`src/rtl/ram_bus_pkg.sv`:
```
// Shared definitions for the 24-bit address / 16-bit data RAM request bus.
package ram_bus_pkg;

    localparam int RAM_ADDR_W = 24;
    localparam int RAM_DATA_W = 16;

    typedef enum logic [1:0] {
        IDLE     = 2'd0,
        RD_PEND  = 2'd1,
        WR_FENCE = 2'd2
    } ram_master_state_e;

endpackage

```
`src/rtl/ram_rd_return.sv`:
```
// Read-return path: paced pops of the RAM read-data FIFO and the registered
// response to the processor.
module ram_rd_return
    import ram_bus_pkg::*;
(
    input  logic                  clk,
    input  logic                  rst,
    input  logic                  ram_rd_ready,
    input  logic [RAM_DATA_W-1:0] ram_rd_data,
    input  logic                  pending,
    output logic                  pop,
    output logic                  ram_rd_ack,
    output logic                  resp_valid,
    output logic [RAM_DATA_W-1:0] resp_data
);

    // Skipping the cycle after an ack gives the FIFO head time to advance.
    assign pop = ram_rd_ready && pending && !ram_rd_ack;

    always_ff @(posedge clk or posedge rst) begin
        if (rst) begin
            ram_rd_ack <= 1'b0;
            resp_valid <= 1'b0;
            resp_data  <= '0;
        end else begin
            ram_rd_ack <= pop;
            resp_valid <= pop;
            if (pop) begin
                resp_data <= ram_rd_data;
            end
        end
    end

endmodule

```
`src/rtl/ram_port_master.sv`:
```
// RAM bus initiator: issues single-word strobes, limits outstanding reads,
// fences reads behind writes and returns read words in request order.
module ram_port_master
    import ram_bus_pkg::*;
#(
    parameter int MAX_OUTSTANDING = 4,
    parameter int FENCE_CYCLES    = 16
) (
    input  logic                  clk,
    input  logic                  rst,
    input  logic                  req_valid,
    input  logic                  req_we,
    input  logic [RAM_ADDR_W-1:0] req_addr,
    input  logic [RAM_DATA_W-1:0] req_wdata,
    output logic                  req_ready,
    output logic                  resp_valid,
    output logic [RAM_DATA_W-1:0] resp_data,
    output logic [3:0]            outstanding,
    output logic [RAM_ADDR_W-1:0] ram_addr,
    output logic [RAM_DATA_W-1:0] ram_wr_data,
    output logic                  ram_wr_en,
    output logic                  ram_rd_en,
    input  logic                  ram_busy,
    input  logic                  ram_rd_ready,
    input  logic [RAM_DATA_W-1:0] ram_rd_data,
    output logic                  ram_rd_ack,
    output logic [1:0]            state_dbg
);

    ram_master_state_e state;
    logic [7:0]        fence_cnt;
    logic [7:0]        fence_next;
    logic [3:0]        out_next;
    logic              strobe_active;
    logic              rd_ok;
    logic              wr_ok;
    logic              wr_accept;
    logic              rd_accept;
    logic              pop;

    assign state_dbg = state;

    // Handshake: a request transfers on the rising edge where req_valid and
    // req_ready are both high; req_we/req_addr/req_wdata are only looked at
    // on that edge. req_ready never depends on state changed by that edge.
    assign strobe_active = ram_wr_en || ram_rd_en;
    assign rd_ok         = (outstanding < 4'(MAX_OUTSTANDING)) && (fence_cnt == 8'd0);
    assign wr_ok         = (outstanding == 4'd0);
    assign req_ready     = !rst && !ram_busy && !strobe_active && (req_we ? wr_ok : rd_ok);
    assign wr_accept     = req_valid && req_ready && req_we;
    assign rd_accept     = req_valid && req_ready && !req_we;

    always_comb begin
        out_next = outstanding;
        if (rd_accept && !pop) begin
            out_next = outstanding + 4'd1;
        end else if (!rd_accept && pop) begin
            out_next = outstanding - 4'd1;
        end
    end

    always_comb begin
        fence_next = 8'd0;
        if (wr_accept) begin
            fence_next = 8'(FENCE_CYCLES);
        end else if (fence_cnt != 8'd0) begin
            fence_next = fence_cnt - 8'd1;
        end
    end

    always_ff @(posedge clk or posedge rst) begin
        if (rst) begin
            state       <= IDLE;
            fence_cnt   <= 8'd0;
            outstanding <= 4'd0;
            ram_addr    <= '0;
            ram_wr_data <= '0;
            ram_wr_en   <= 1'b0;
            ram_rd_en   <= 1'b0;
        end else begin
            ram_wr_en   <= wr_accept;
            ram_rd_en   <= rd_accept;
            fence_cnt   <= fence_next;
            outstanding <= out_next;
            if (wr_accept || rd_accept) begin
                ram_addr <= req_addr;
            end
            if (wr_accept) begin
                ram_wr_data <= req_wdata;
            end
            // A running fence dominates; otherwise pending reads decide.
            if (fence_next != 8'd0) begin
                state <= WR_FENCE;
            end else if (out_next != 4'd0) begin
                state <= RD_PEND;
            end else begin
                state <= IDLE;
            end
        end
    end

    ram_rd_return u_rd_return (
        .clk          (clk),
        .rst          (rst),
        .ram_rd_ready (ram_rd_ready),
        .ram_rd_data  (ram_rd_data),
        .pending      (outstanding != 4'd0),
        .pop          (pop),
        .ram_rd_ack   (ram_rd_ack),
        .resp_valid   (resp_valid),
        .resp_data    (resp_data)
    );

endmodule

```
`config.mk`:
```
export PLATFORM = asap7
export DESIGN_NAME = ram_port_master
export DESIGN_NICKNAME = d
export VERILOG_FILES = /design/src/rtl/ram_bus_pkg.sv /design/src/rtl/ram_rd_return.sv /design/src/rtl/ram_port_master.sv
export SDC_FILE = /design/constraint.sdc
export NUM_CORES = 1
export LEC_CHECK = 0
export BUFFER_PORTS_ARGS = -buffer_cell BUFx2_ASAP7_75t_R
export CELL_PAD_IN_SITES_DETAIL_PLACEMENT = 1
export CELL_PAD_IN_SITES_GLOBAL_PLACEMENT = 2
export CORE_MARGIN = 1
export CORE_UTILIZATION = 30
export CORNER = BC
export DETAILED_ROUTE_END_ITERATION = 8
export MAX_ROUTING_LAYER = M5
export PLACE_DENSITY_LB_ADDON = 0.15
export REMOVE_ABC_BUFFERS = 1
export SYNTH_ARGS = -nofsm -noshare
export SYNTH_HDL_FRONTEND = slang
export SYNTH_SLANG_ARGS = --single-unit
```
`constraint.sdc`:
```
# times in ps, capacitances in fF
create_clock -name clk -period 370 [get_ports clk]
set_input_delay 18.5 -clock clk [delete_from_list [all_inputs] [get_ports clk]]
set_output_delay 18.5 -clock clk [all_outputs]
set_load 2 [all_outputs]
```
# After elaboration in Yosys (flattened, before gate mapping)
# Index checks and enable logic that the tools add are counted.
[word_totals]
out_inout_bits = 67
register_bits = 73
input_bits = 62
[classes]
reduce_logical = 26
mux = 7
add_sub_neg = 3
n_lt_le_gt_ge = 1
[op_table]
columns = ["operator", "n"]
rows = [
  ["$mux W8", 2],
  ["$reduce_bool A8 Y1", 2],
  ["$logic_and A1 B1 Y1", 11],
  ["$logic_not A8 Y1", 1],
  ["$mux W4", 2],
  ["$reduce_bool A4 Y1", 2],
  ["$sub A8 B1 Y8 const B", 1],
  ["$logic_not A1 Y1", 7],
  ["$add A4 B1 Y4 const B", 1],
  ["$logic_not A4 Y1", 1],
  ["$lt A4 B3 Y1 const B", 1],
  ["$sub A4 B1 Y4 const B", 1],
  ["$logic_or A1 B1 Y1", 2],
  ["$mux W1", 2],
  ["$mux W2", 1],
]

# Depth between registers and ports, before layout
# Gate-level depths: netlist of run 1.
[depth]
depth_word = 13
depth_mapped = 8

# Hierarchy
# From an unflattened synthesis of run 1, not the netlist that was laid out.
[unflattened]
cells_unflattened = 331
hier_area_um2 = 50.199
[modules_own_cells]
columns = ["module", "instances", "cells_per_inst", "area_each_um2", "seq_area_each_um2"]
rows = [
  ["ram_port_master", 1, 258, 38.972, 21.228],
  ["ram_rd_return", 1, 73, 11.227, 6.444],
]

# Worst setup path after synthesis of run 1
# Ideal clock, no wire load.
[synth_timing]
path_type = "input port to flip-flop"
startpoint = "in rst"
endpoint = "reg state[0] (netlist: state_dbg[0])"
t_arrival_ps = 327.5
setup_ps = 14.8
stages = 6
required_ps = 355.2
path_slack_ps = 27.8
cell_sequence = "INVx1 > AND5x1 > AND4x1 > AO21x1 > XNOR2x2 > OA211x2"
[synth_via]
elab_chain_len = 13
elab_cells_between_ends = 17
[synth_lines]
columns = ["element", "line_no", "source"]
rows = [
  ["from (decl)", "ram_port_master.sv:10", "input logic rst,"],
  ["$logic_not A1 Y1 (no source line) *", "n/a", ""],
  ["$logic_and A1 B1 Y1 * (3 in a row)", "ram_port_master.sv:49", "assign req_ready = !rst && !ram_busy && !strobe_active && (req_we ? wr_ok : rd_ok);"],
  ["$logic_and A1 B1 Y1 * (2 in a row)", "ram_port_master.sv:51", "assign rd_accept = req_valid && req_ready && !req_we;"],
  ["$logic_not A1 Y1", "ram_port_master.sv:57", "end else if (!rd_accept && pop) begin"],
  ["$logic_and A1 B1 Y1", "ram_port_master.sv:57", ""],
  ["$mux W4", "ram_port_master.sv:57", ""],
  ["$mux W4 *", "ram_port_master.sv:55", "if (rd_accept && !pop) begin"],
  ["named net out_next[1]", "ram_port_master.sv:33", "logic [3:0] out_next;"],
  ["$reduce_bool A4 Y1 *", "ram_port_master.sv:94", "end else if (out_next != 4'd0) begin"],
  ["$mux W1 *", "ram_port_master.sv:94", ""],
  ["$mux W2 *", "ram_port_master.sv:92", "if (fence_next != 8'd0) begin"],
  ["to (signal assigned)", "ram_port_master.sv:93", "state <= WR_FENCE;"],
  ["to (signal assigned)", "ram_port_master.sv:95", "state <= RD_PEND;"],
  ["to (signal assigned)", "ram_port_master.sv:97", "state <= IDLE;"],
  ["to (decl)", "ram_port_master.sv:30", "ram_master_state_e state;"],
]
# The timed path passes the listed nets; every way through them passes the cells marked *.
# A chain may end at the register's enable or synchronous reset.

# Worst setup path after layout of run 1
[layout_timing]
startpoint = "reg outstanding[1]"
endpoint = "out req_ready"
[layout_via]
elab_chain_len = 4
elab_cells_between_ends = 5
[layout_lines]
columns = ["element", "line_no", "source"]
rows = [
  ["from (decl)", "ram_port_master.sv:18", "output logic [3:0] outstanding,"],
  ["from (signal assigned)", "ram_port_master.sv:84", "outstanding <= out_next;"],
  ["$lt A4 B3 Y1", "ram_port_master.sv:47", "assign rd_ok = (outstanding < 4'(MAX_OUTSTANDING)) && (fence_cnt == 8'd0);"],
  ["$logic_and A1 B1 Y1", "ram_port_master.sv:47", ""],
  ["$mux W1 *", "ram_port_master.sv:49", ""],
  ["$logic_and A1 B1 Y1 *", "ram_port_master.sv:49", ""],
  ["to (decl)", "ram_port_master.sv:15", "output logic req_ready,"],
]
# Mark *: on every way between the ends. The rest lies on a longest branch, timed or not.

==> flow_summary.ini, run 1 <==
[status]
status = finished clean

[yosys]
synthesis.area_um2 = 48.9
synth_xor_area_share_pct = 1.70
synth_area_per_cell_um2 = 0.149
synth-simple-area-share_pct = 10.3
yosys.area.top_type = DFFASRHQNx1
ys_seq_area_share_pct = 56.6
synthTopCellsByArea = DFFASRHQNx1 (57%), OA21x2 (13%), AO21x1 (7.9%)
ys_warn_count = 1
synth_adder_area_share_pct = 0
synth_comb_area_leader = compound AO/OA/AOI/OAI gates
ys_seq_elements = 73
ys_types = 28
synth_top_area_share_pct = 56.6
synthCells = 328
synth-compound-area-share_pct = 21.9

[routing]
wirelength_mm = 1.25
drc = 0
viasPerCell = 5.71
drtIter0Drc = 82
ant_nets = 0
wl_per_cell_um = 1.74
dr.pass1.iters = 2
via_count = 4114

[cells_and_area]
nets = 685
drive_gt1_share_pct = 51.8
stdcell_area_um2 = 72.0
area_growth_pct = 47.2
antenna_cells = 0
final.fill_count = 1119

[sta]
tns_ps = 0
rsz0062_at_grt = false
finalClockSkew_ps = 2.67
hold_viol_final = 0
period_needed_ps = 299
slew_headroom_pct = 58.2
fmax_mhz = 3350
worstMarginPinSlew_ps = 134
min_period_over_period_pct = 80.7
final-setup-viol-count = 0
drv_slew = 0

[setup_path]
critPathCaptureType = output pin
startpoint_type = register
cp.arrival_ps = 280
path_class = reg -> out
required_ps = 352
crit_fanout = 26

[clock_tree]
postCtsSetupBuffers = 0
cts_sinks = 73
cts_tree = built
clk_latency_ps = 47
htree_levels = 3
ctsRootBufferMaster = BUFx4
clkTransAtPathRegs_ps = 18
numCtsBuffers = 9
clockBufferDepth = 2

[floorplanning]
ios = 129
die_height_um = 14.8
initial_utilization_pct = 31.0
die_w_um = 14.8
core_um2 = 158
rows = 46
dieArea_um2 = 218

[min_path]
min_path_type = in -> async

[placement]
dp_hpwl_um = 862
routabilityCongestion = 0.563
placed_area_um2 = 62.8
portBuffers = 128

[global_routing]
grt_overflow_total = 0
grt_util_all_layers_pct = 9.35
grt_pass1_wl_mm = 1.98
grt_pass1_vias = 4255
grt_max_degree = 57

[power_and_ir_drop]
cellPowerDensity_nw_per_um2 = 16900
peakVddDrop_mv = 3.03
p_leak_nw = 36.6
total_power_mw = 1.22

[run]
cap_violations = 0
repair_timing:
item,in CTS,in global routing
resized for setup,0,0
endpoints found under the hold margin,73,0
hold buffers,98,0
synth_stat cells, drive strengths merged:
| master | count |
|---|---|
| OA211 | 1 |
| AOI21 | 3 |
| AOI211 | 1 |
| AO21 | 44 |
| AND2 | 6 |
| OR2 | 2 |
| NAND2 | 6 |
| INV | 71 |
| AND4 | 9 |
| XNOR2 | 5 |
| DFFASRHQN | 73 |
| OR3 | 19 |
| BUF | 16 |
| AND3 | 3 |
| OA21 | 61 |
| AND5 | 3 |
| NOR2 | 4 |
| TIEHI | 1 |
worst max-delay path: stages, from the launching register on:
cell and delay (ps):
DFFASRHQNx1 55, AND4x1 26, BUFx3 25, AND2x2 39, OA21x2 52, BUFx2 27
through the flow:
step | setup WS [ps] | utilization, % | hold slack (ps) | std cells
after detailed placement | 86.8 | 39.9 | 32.9 | 606
after global routing | 56.9 | 45.7 | 3.92 | 720
after global placement | 93.4 | 39.9 | 32.6 | 606
final | 71.4 | 45.7 | 6.60 | 720
after CTS | 66.8 | 45.7 | 4.50 | 720
after floorplan | 3.89 | - | 23.4 | 384
kinds of logic (layout without fill, tap and decap cells):
family          Yosys count  in the layout
flops                    73             73
xor+xnor                  5              5
compound gates          110            110
other cells               1             73
buf+inv                  87            315
simple gates             52             52
state kept, by name, summed over array words and instances (netlist names):
register / flops
u_rd_return.ram_rd_ack: 1
outstanding: 4
ram_wr_en: 1
state_dbg: 2
ram_wr_data: 16
ram_rd_en: 1
ram_addr: 24
fence_cnt: 8
u_rd_return.resp_data: 16
path summary, 6_finish.rpt:
| check | to | start | slack (ps) | cells past startpoint |
|---|---|---|---|---|
| worst max-delay path | req_ready | outstanding[1] | 71 | 5 |
| worst min-delay path | u_rd_return.resp_data[4] | rst | 7 | 4 |
| worst max register to register | ram_addr[21] | outstanding[1] | 86 | 6 |
| worst min register to register | fence_cnt[7] | fence_cnt[7] | 39 | 1 |
| max in group asynchronous | ram_wr_data[4] | rst | 271 | 5 |
| min in group clk | ram_wr_data[14] | req_wdata[14] | 7 | 4 |
report_power, final:
group / total (mW) / switching (mW) / leakage [nW] / internal, mW
sequential: 0.452 / 0.0570 / 8.00 / 0.395
combinational: 0.530 / 0.238 / 26.9 / 0.292
clock: 0.236 / 0.107 / 1.67 / 0.129
total: 1.22 / 0.403 / 36.6 / 0.816
layer usage:
layer / track usage, % / routed length, um / share of wire [%]
M4: 2.23 / 98 / 7.8
M3: 14.1 / 576 / 46
M6: - / 0 / 0
M2: 15.6 / 497 / 40
M5: 3.25 / 79 / 6.3
M7: - / 0 / 0
layout make-up:
| cell class | count | area [um^2] | share of cell area, % |
|---|---|---|---|
| inverters | 71 | 3.21 | 4.46 |
| clock buffers | 13 | 1.79 | 2.49 |
| repair buffers | 228 | 16.7 | 23.1 |
| well taps | 92 | 2.68 | 3.73 |
| clock inverters | 3 | 0.219 | 0.304 |
| flip-flops and latches | 73 | 27.7 | 38.4 |
| tie cells | 73 | 3.19 | 4.44 |
| multi-input cells | 167 | 16.6 | 23.0 |
cell usage in the layout (no fill, tap or decap):
cell         synthesis  final
BUFx2                9    226
DFFASRHQNx1         73     73
TIEHIx1              1     73
INVx1               69     68
OA21x2              61     61
AO21x1              44     44
OR3x1               18     18
BUFx4                0      9
AND4x1               7      7
AND2x2               6      6
NAND2x1              4      4
NOR2x1               4      4
AND5x1               3      3
AND3x1               3      3
AOI21x1              3      3
XNOR2x2              3      3
INVx3                0      3
BUFx12               0      3
INVx2                1      2
NAND2x2              2      2
AND4x2               2      2
XNOR2x1              2      2
BUFx3                4      2
OR2x6                1      1
INVx6                1      1
OR3x2                1      1
AOI211x1             1      1
OR2x2                1      1
OA211x2              1      1
BUFx8                0      1
No activity file was read; power rests on OpenSTA's default activity.
==> run 2, diff against run 1 <==
--- a/config.mk
+++ b/config.mk
@@ -5,6 +5,7 @@
 export SDC_FILE = /design/constraint.sdc
 export NUM_CORES = 1
 export LEC_CHECK = 0
+export ABC_AREA = 1
 export BUFFER_PORTS_ARGS = -buffer_cell BUFx2_ASAP7_75t_R
 export CELL_PAD_IN_SITES_DETAIL_PLACEMENT = 1
 export CELL_PAD_IN_SITES_GLOBAL_PLACEMENT = 2
==> constraint.sdc (replaced) <==
# times in ps, capacitances in fF
create_clock -name clk -period 300 [get_ports clk]
set_input_delay 15 -clock clk [delete_from_list [all_inputs] [get_ports clk]]
set_output_delay 15 -clock clk [all_outputs]
set_load 2 [all_outputs]
==> flow_summary.ini, run 2 <==
[floorplanning]
rows = 47
ios = 129
die_height_um = 15.0
dieArea_um2 = 224
die_w_um = 15.0
core_um2 = 164
initial_utilization_pct = 30.8

[routing]
m2_length_um = 513
dr.pass1.iters = 3
drc = 0
drtIter0Drc = 112
wl_m3_um = 611
via_count = 4200
wirelength_mm = 1.29
wl_per_cell_um = 1.61
ant_nets = 0
route.m4.wl_um = 90
viasPerCell = 5.26

[clock_tree]
cts_resized = 0
cts_sinks = 73
clkTransAtPathRegs_ps = 18
postCtsSetupBuffers = 0
cts_tree = built
clockBufferDepth = 2
htree_levels = 3
ctsRootBufferMaster = BUFx4
clk_latency_ps = 47
numCtsBuffers = 9

[setup_path]
startpoint_type = register
path_cells = NAND2x2, NOR2x2, NAND2x2, OAI21x1, NAND3x2, NOR2x2, BUFx6f, NOR2x1, AO21x1, BUFx2
r2r_slack_ps = 22
critPathCaptureType = register
reg2reg_depth = 10
crit_path_start = fence_cnt[0]
critPathTopFamily = simple AND/OR/NAND/NOR gates
endpoint = ram_wr_data[9]
path_class = reg -> reg
required_ps = 335
cp_slowest_cell = DFFASRHQNx1
cp_num_buf_inv = 2
r2r_start = fence_cnt[0]
cp.depth = 10
max_stage_delay_ps = 55
crit_fanout = 24
cp.arrival_ps = 313
reg2reg_to = ram_wr_data[9]

[yosys]
async_flop_share_pct = 100
synthCells = 354
yosysMostFrequentCell = INVx1
synth_commonest_cells = INVx1 (76), DFFASRHQNx1 (73), AO21x1 (57), NOR2x1 (57), AND2x2 (27)
synth_flop_cell = DFFASRHQNx1
ys_warn_count = 1
ys_seq_area_share_pct = 54.9
synthTopCellsByArea = DFFASRHQNx1 (55%), AO21x1 (9.9%), NOR2x1 (9.9%)
synthesis.area_um2 = 50.4
synth_area_per_cell_um2 = 0.143
ys_seq_elements = 73
yosys.area.top_type = DFFASRHQNx1
ys_types = 20
synth_top_area_share_pct = 54.9

[placement]
dp_hpwl_um = 858
numPlacedInstances = 640
routabilityCongestion = 0.562
placed_area_um2 = 65.2
portBuffers = 128

[cells_and_area]
antenna_cells = 0
stdcell_area_um2 = 77.3
largest_reg_flops = 24
layout_common_cells = BUFx2 (273), INVx1 (75), DFFASRHQNx1 (73), TIEHIx1 (73)
area_growth_pct = 53.2
top_register = ram_addr
mostFrequentLayoutCell = BUFx2
nets = 762
drive_gt1_share_pct = 47.7
reg_top3 = ram_addr: 24 flops, ram_wr_data: 16 flops, u_rd_return.resp_data: 16 flops
finalNonFillerCells = 799

[sta]
rsz0062_at_grt = false
slew_headroom_pct = 32.7
drv_slew = 0
hold_viol_final = 0
tns_ps = 0
worstMarginPinSlew_ps = 215
final-setup-viol-count = 0
period_needed_ps = 278
fmax_mhz = 3600
finalClockSkew_ps = 2.82
min_period_over_period_pct = 92.6

[global_routing]
grt_busiest_layer = M2
m4_usage_pct = 2.73
use_m3_pct = 13.8
grt_util_all_layers_pct = 9.25
globalRoutem2Util_pct = 15.2
grt_pass1_wl_mm = 2.05
grt_pass1_vias = 4296
grt_overflow_total = 0
grt_max_degree = 74

[run]
cap_violations = 0

[power_and_ir_drop]
p_leak_nw = 36.3
peakVddDrop_mv = 3.31
cellPowerDensity_nw_per_um2 = 21900

[min_path]
min_path_type = in -> async

[status]
status = finished clean
run 2: changes by cell type after synthesis, moves of 7 or more:
| cell | delta |
|---|---|
| INVx1 | +7 |
| OR3x1 | -18 |
| XOR2x2 | +7 |
| NOR2x1 | +53 |
| AOI21x1 | +9 |
| AND2x2 | +21 |
| OA21x2 | -59 |
| AO21x1 | +13 |
| NAND2x1 | +7 |
run 2: stage by stage:
step / hold WS [ps] / setup WS [ps] / utilization [%] / power, mW
3_5_place_dp: 30.0 / 36.3 / 39.8 / 1.40
2_1_floorplan: 17.9 / -15.2 / - / 1.19
4_1_cts: 0.0544 / 22.6 / 46.3 / 1.70
5_1_grt: 0.168 / 9.12 / 47.2 / 1.77
6_report: 0.663 / 22.3 / 47.2 / 1.70
3_3_place_gp: 29.7 / 42.1 / 39.8 / 1.40
run 2: worst min path at each step:
stage / slack [ps] / from / to
floorplan: 18 / req_addr[0] / ram_addr[0]
global placement: 30 / ram_rd_data[14] / u_rd_return.resp_data[14]
detailed placement: 30 / ram_rd_data[6] / u_rd_return.resp_data[6]
CTS: 0.05 / req_wdata[2] / ram_wr_data[2]
global route: 0.2 / ram_rd_data[8] / u_rd_return.resp_data[8]
finish: 0.7 / rst / outstanding[0]
run 2: layout make-up:
cell class,instances,area [um^2]
fillers,1183,86.5
flip-flops and latches,73,27.7
repair buffers,276,20.3
multi-input cells,190,18.4
inverters,77,3.40
tie cells,73,3.19
well taps,94,2.74
clock buffers,12,1.30
clock inverters,4,0.321
run 2: tightest hold or removal path: stages:
cell	delay (ps)
BUFx2	12
INVx2	5
BUFx3	45
run 2: cells by family after synthesis:
family          synth area share, %
simple gates                   20.0
buf+inv                        8.58
flops                          54.9
other cells                  0.0867
compound gates                 14.2
xor+xnor                       2.23
run 2: metal layers:
metal,vias up,part of all wire [%]
M7,-,0
M6,0,0
M5,0,5.6
M4,86,7.0
M3,203,47
M2,2234,40
M1,1677,-
run 2: repair_timing:
item | in CTS | in global routing
endpoints found under the hold margin | 58 | 20
setup endpoints to repair | 0 | 0
hold buffers | 123 | 20
run 2: report_power, final:
part           leakage [nW]  total [mW]  switching (mW)  internal, mW
Combinational          26.7       0.822           0.406         0.416
Clock                  1.23       0.247           0.137         0.110
Sequential             8.38       0.626          0.0970         0.529
==> run 3, diff against run 2 <==
--- a/config.mk
+++ b/config.mk
@@ -18,4 +18,6 @@
 export REMOVE_ABC_BUFFERS = 1
 export SYNTH_ARGS = -nofsm -noshare
 export SYNTH_HDL_FRONTEND = slang
+export SYNTH_HIERARCHICAL = 1
+export SYNTH_MINIMUM_KEEP_SIZE = 0
 export SYNTH_SLANG_ARGS = --single-unit
==> flow_summary.ini, run 3 <==
[cells_and_area]
finalNonFillerCells = 821
reg_top3 = ram_addr: 24 flops, ram_wr_data: 16 flops, u_rd_return/resp_data: 16 flops
top_register = ram_addr
final.fill_count = 1251
antenna_cells = 0
layout_common_cells = BUFx2 (269), INVx1 (99), DFFASRHQNx1 (73), TIEHIx1 (73), NOR2x1 (49)
nets = 782
stdcell_area_um2 = 79.4
mostFrequentLayoutCell = BUFx2
largest_reg_flops = 24
final_core_utilization_pct = 46.3
drive_gt1_share_pct = 43.0
area_growth_pct = 50.0

[run]
cap_violations = 0

[setup_path]
cp_num_buf_inv = 2
startpoint_type = register
cp.depth = 10
crit_fanout = 46
cp_slowest_cell = DFFASRHQNx1
reg2reg_depth = 10
cp_common_cell = NAND2x2
critPathTopFamily = simple AND/OR/NAND/NOR gates
critPathCaptureType = register
required_ps = 335
cp.arrival_ps = 309
path_class = reg -> reg
path_cells = NAND2x2, NOR2x2, NAND2x2, OAI21x1, NAND2x2, NOR2x2, BUFx3, NOR2x1, AO21x1, BUFx2
max_stage_delay_ps = 55

[yosys]
synth_area_per_cell_um2 = 0.140
synth_top_area_share_pct = 52.3
ys_types = 23
yosysMostFrequentCell = INVx1
synthTopCellsByArea = DFFASRHQNx1 (52%), INVx1 (8.2%), OAI21x1 (8.2%)
ys_warn_count = 33
ys_seq_area_share_pct = 52.3
synth_flop_cell = DFFASRHQNx1
synthesis.area_um2 = 52.9
synth_commonest_cells = INVx1 (99), DFFASRHQNx1 (73), NOR2x1 (49)
ys_seq_elements = 73
synthCells = 378
yosys.area.top_type = DFFASRHQNx1
async_flop_share_pct = 100

[routing]
viasPerCell = 5.32
wirelength_mm = 1.32
drtIter0Drc = 69
via_count = 4366
wl_per_cell_um = 1.61
ant_nets = 0
drc = 0
dr.pass1.iters = 3

[sta]
finalClockSkew_ps = 2.86
fmax_mhz = 3650
drv_slew = 0
slew_headroom_pct = 55.2
hold_viol_final = 0
rsz0062_at_grt = false
final-setup-viol-count = 0
period_needed_ps = 274
worstMarginPinSlew_ps = 143
min_period_over_period_pct = 91.4

[clock_tree]
clkTransAtPathRegs_ps = 18
clk_latency_ps = 47
cts_tree = built
ctsRootBufferMaster = BUFx4
htree_levels = 3
cts_sinks = 73
cts_resized = 0
numCtsBuffers = 9
clockBufferDepth = 2

[global_routing]
grt_pass1_vias = 4576
grt_max_degree = 57
grt_util_all_layers_pct = 9.49
grt_pass1_wl_mm = 2.16
grt_overflow_total = 0

[status]
status = finished clean

[floorplanning]
core_um2 = 171
die_height_um = 15.3
dieArea_um2 = 234
initial_utilization_pct = 30.9
rows = 48
ios = 129
die_w_um = 15.3

[placement]
portBuffers = 128
numPlacedInstances = 664
dp_hpwl_um = 908
placed_area_um2 = 67.2
routabilityCongestion = 0.598

[power_and_ir_drop]
total_power_mw = 1.64
cellPowerDensity_nw_per_um2 = 20600
peakVddDrop_mv = 3.89
p_leak_nw = 36.3

[min_path]
min_path_type = in -> reg
whs_path_depth = 5
## run 3: cell count changes after synthesis, sizes merged, moves of 6 or more
cell / delta
INV: +23
AO21: -15
NOR2: -8
NAND2: +6
AND2: -27
OAI21: +32
AND3: +15
## run 3: worst paths after layout
kind	from	endpoint	slack, ps
min in group asynchronous	rst	u_rd_return/resp_valid	4
max in group asynchronous	rst	ram_wr_data[6]	249
worst max-delay path	fence_cnt[1]	ram_addr[21]	26
worst max register to register	fence_cnt[1]	ram_addr[21]	26
worst min register to register	u_rd_return/resp_data[10]	u_rd_return/resp_data[10]	45
worst min-delay path	ram_rd_data[0]	u_rd_return/resp_data[0]	3
## run 3: through the flow
stage | setup slack (ps) | TNS [ps] | hold slack (ps)
after floorplan | -48.2 | -206 | 15.6
after global placement | 49.3 | 0 | 28.1
after detailed placement | 45.6 | 0 | 28.3
after CTS | 35.3 | 0 | 0.0171
after global routing | 25.3 | 0 | 0.137
final | 25.7 | 0 | 2.60
## run 3: power breakdown
group	switching [mW]	total (mW)	internal, mW
Sequential	0.0874	0.596	0.509
Combinational	0.404	0.757	0.353
Clock	0.134	0.285	0.151
## run 3: what timing repair did
action | 4_1_cts | 5_1_grt
setup buffers | 0 | 0
hold buffers | 135 | 6
hold endpoints to repair | 75 | 6
## run 3: cells by family (layout without fill, tap and decap cells)
logic type	Yosys count	after routing	share of synthesized area [%]
buffers and inverters	115	391	11.3
XOR/XNOR	7	7	2.12
AO/OA/AOI/OAI	87	87	16.8
other	2	73	0.165
AND/OR/NAND/NOR	94	94	17.4
flip-flops	73	73	52.3
## run 3: routing by layer
layer	track usage, %	vias to the layer above	wire length (um)
M4	3.23	67	122
M3	13.9	211	602
M5	3.27	0	62
M1	-	1741	-
M7	-	-	0
M6	-	0	0
M2	15.5	2347	531
## run 3: area by class of cell
type,count,area (um^2),share of cell area [%]
Timing Repair Buffer,275,20.1,25.4
Sequential cell,73,27.7,34.9
Multi-Input combinational cell,188,19.2,24.2
Clock inverter,3,0.233,0.294
Inverter,100,4.42,5.56
Tie cell,73,3.19,4.02
Tap cell,96,2.80,3.53
Clock buffer,13,1.74,2.19
## run 3: tightest hold or removal path, cell delays in order
cell and delay, ps:
BUFx2 10, BUFx2 12, BUFx2 13, INVx1 6
OAI21x1 6
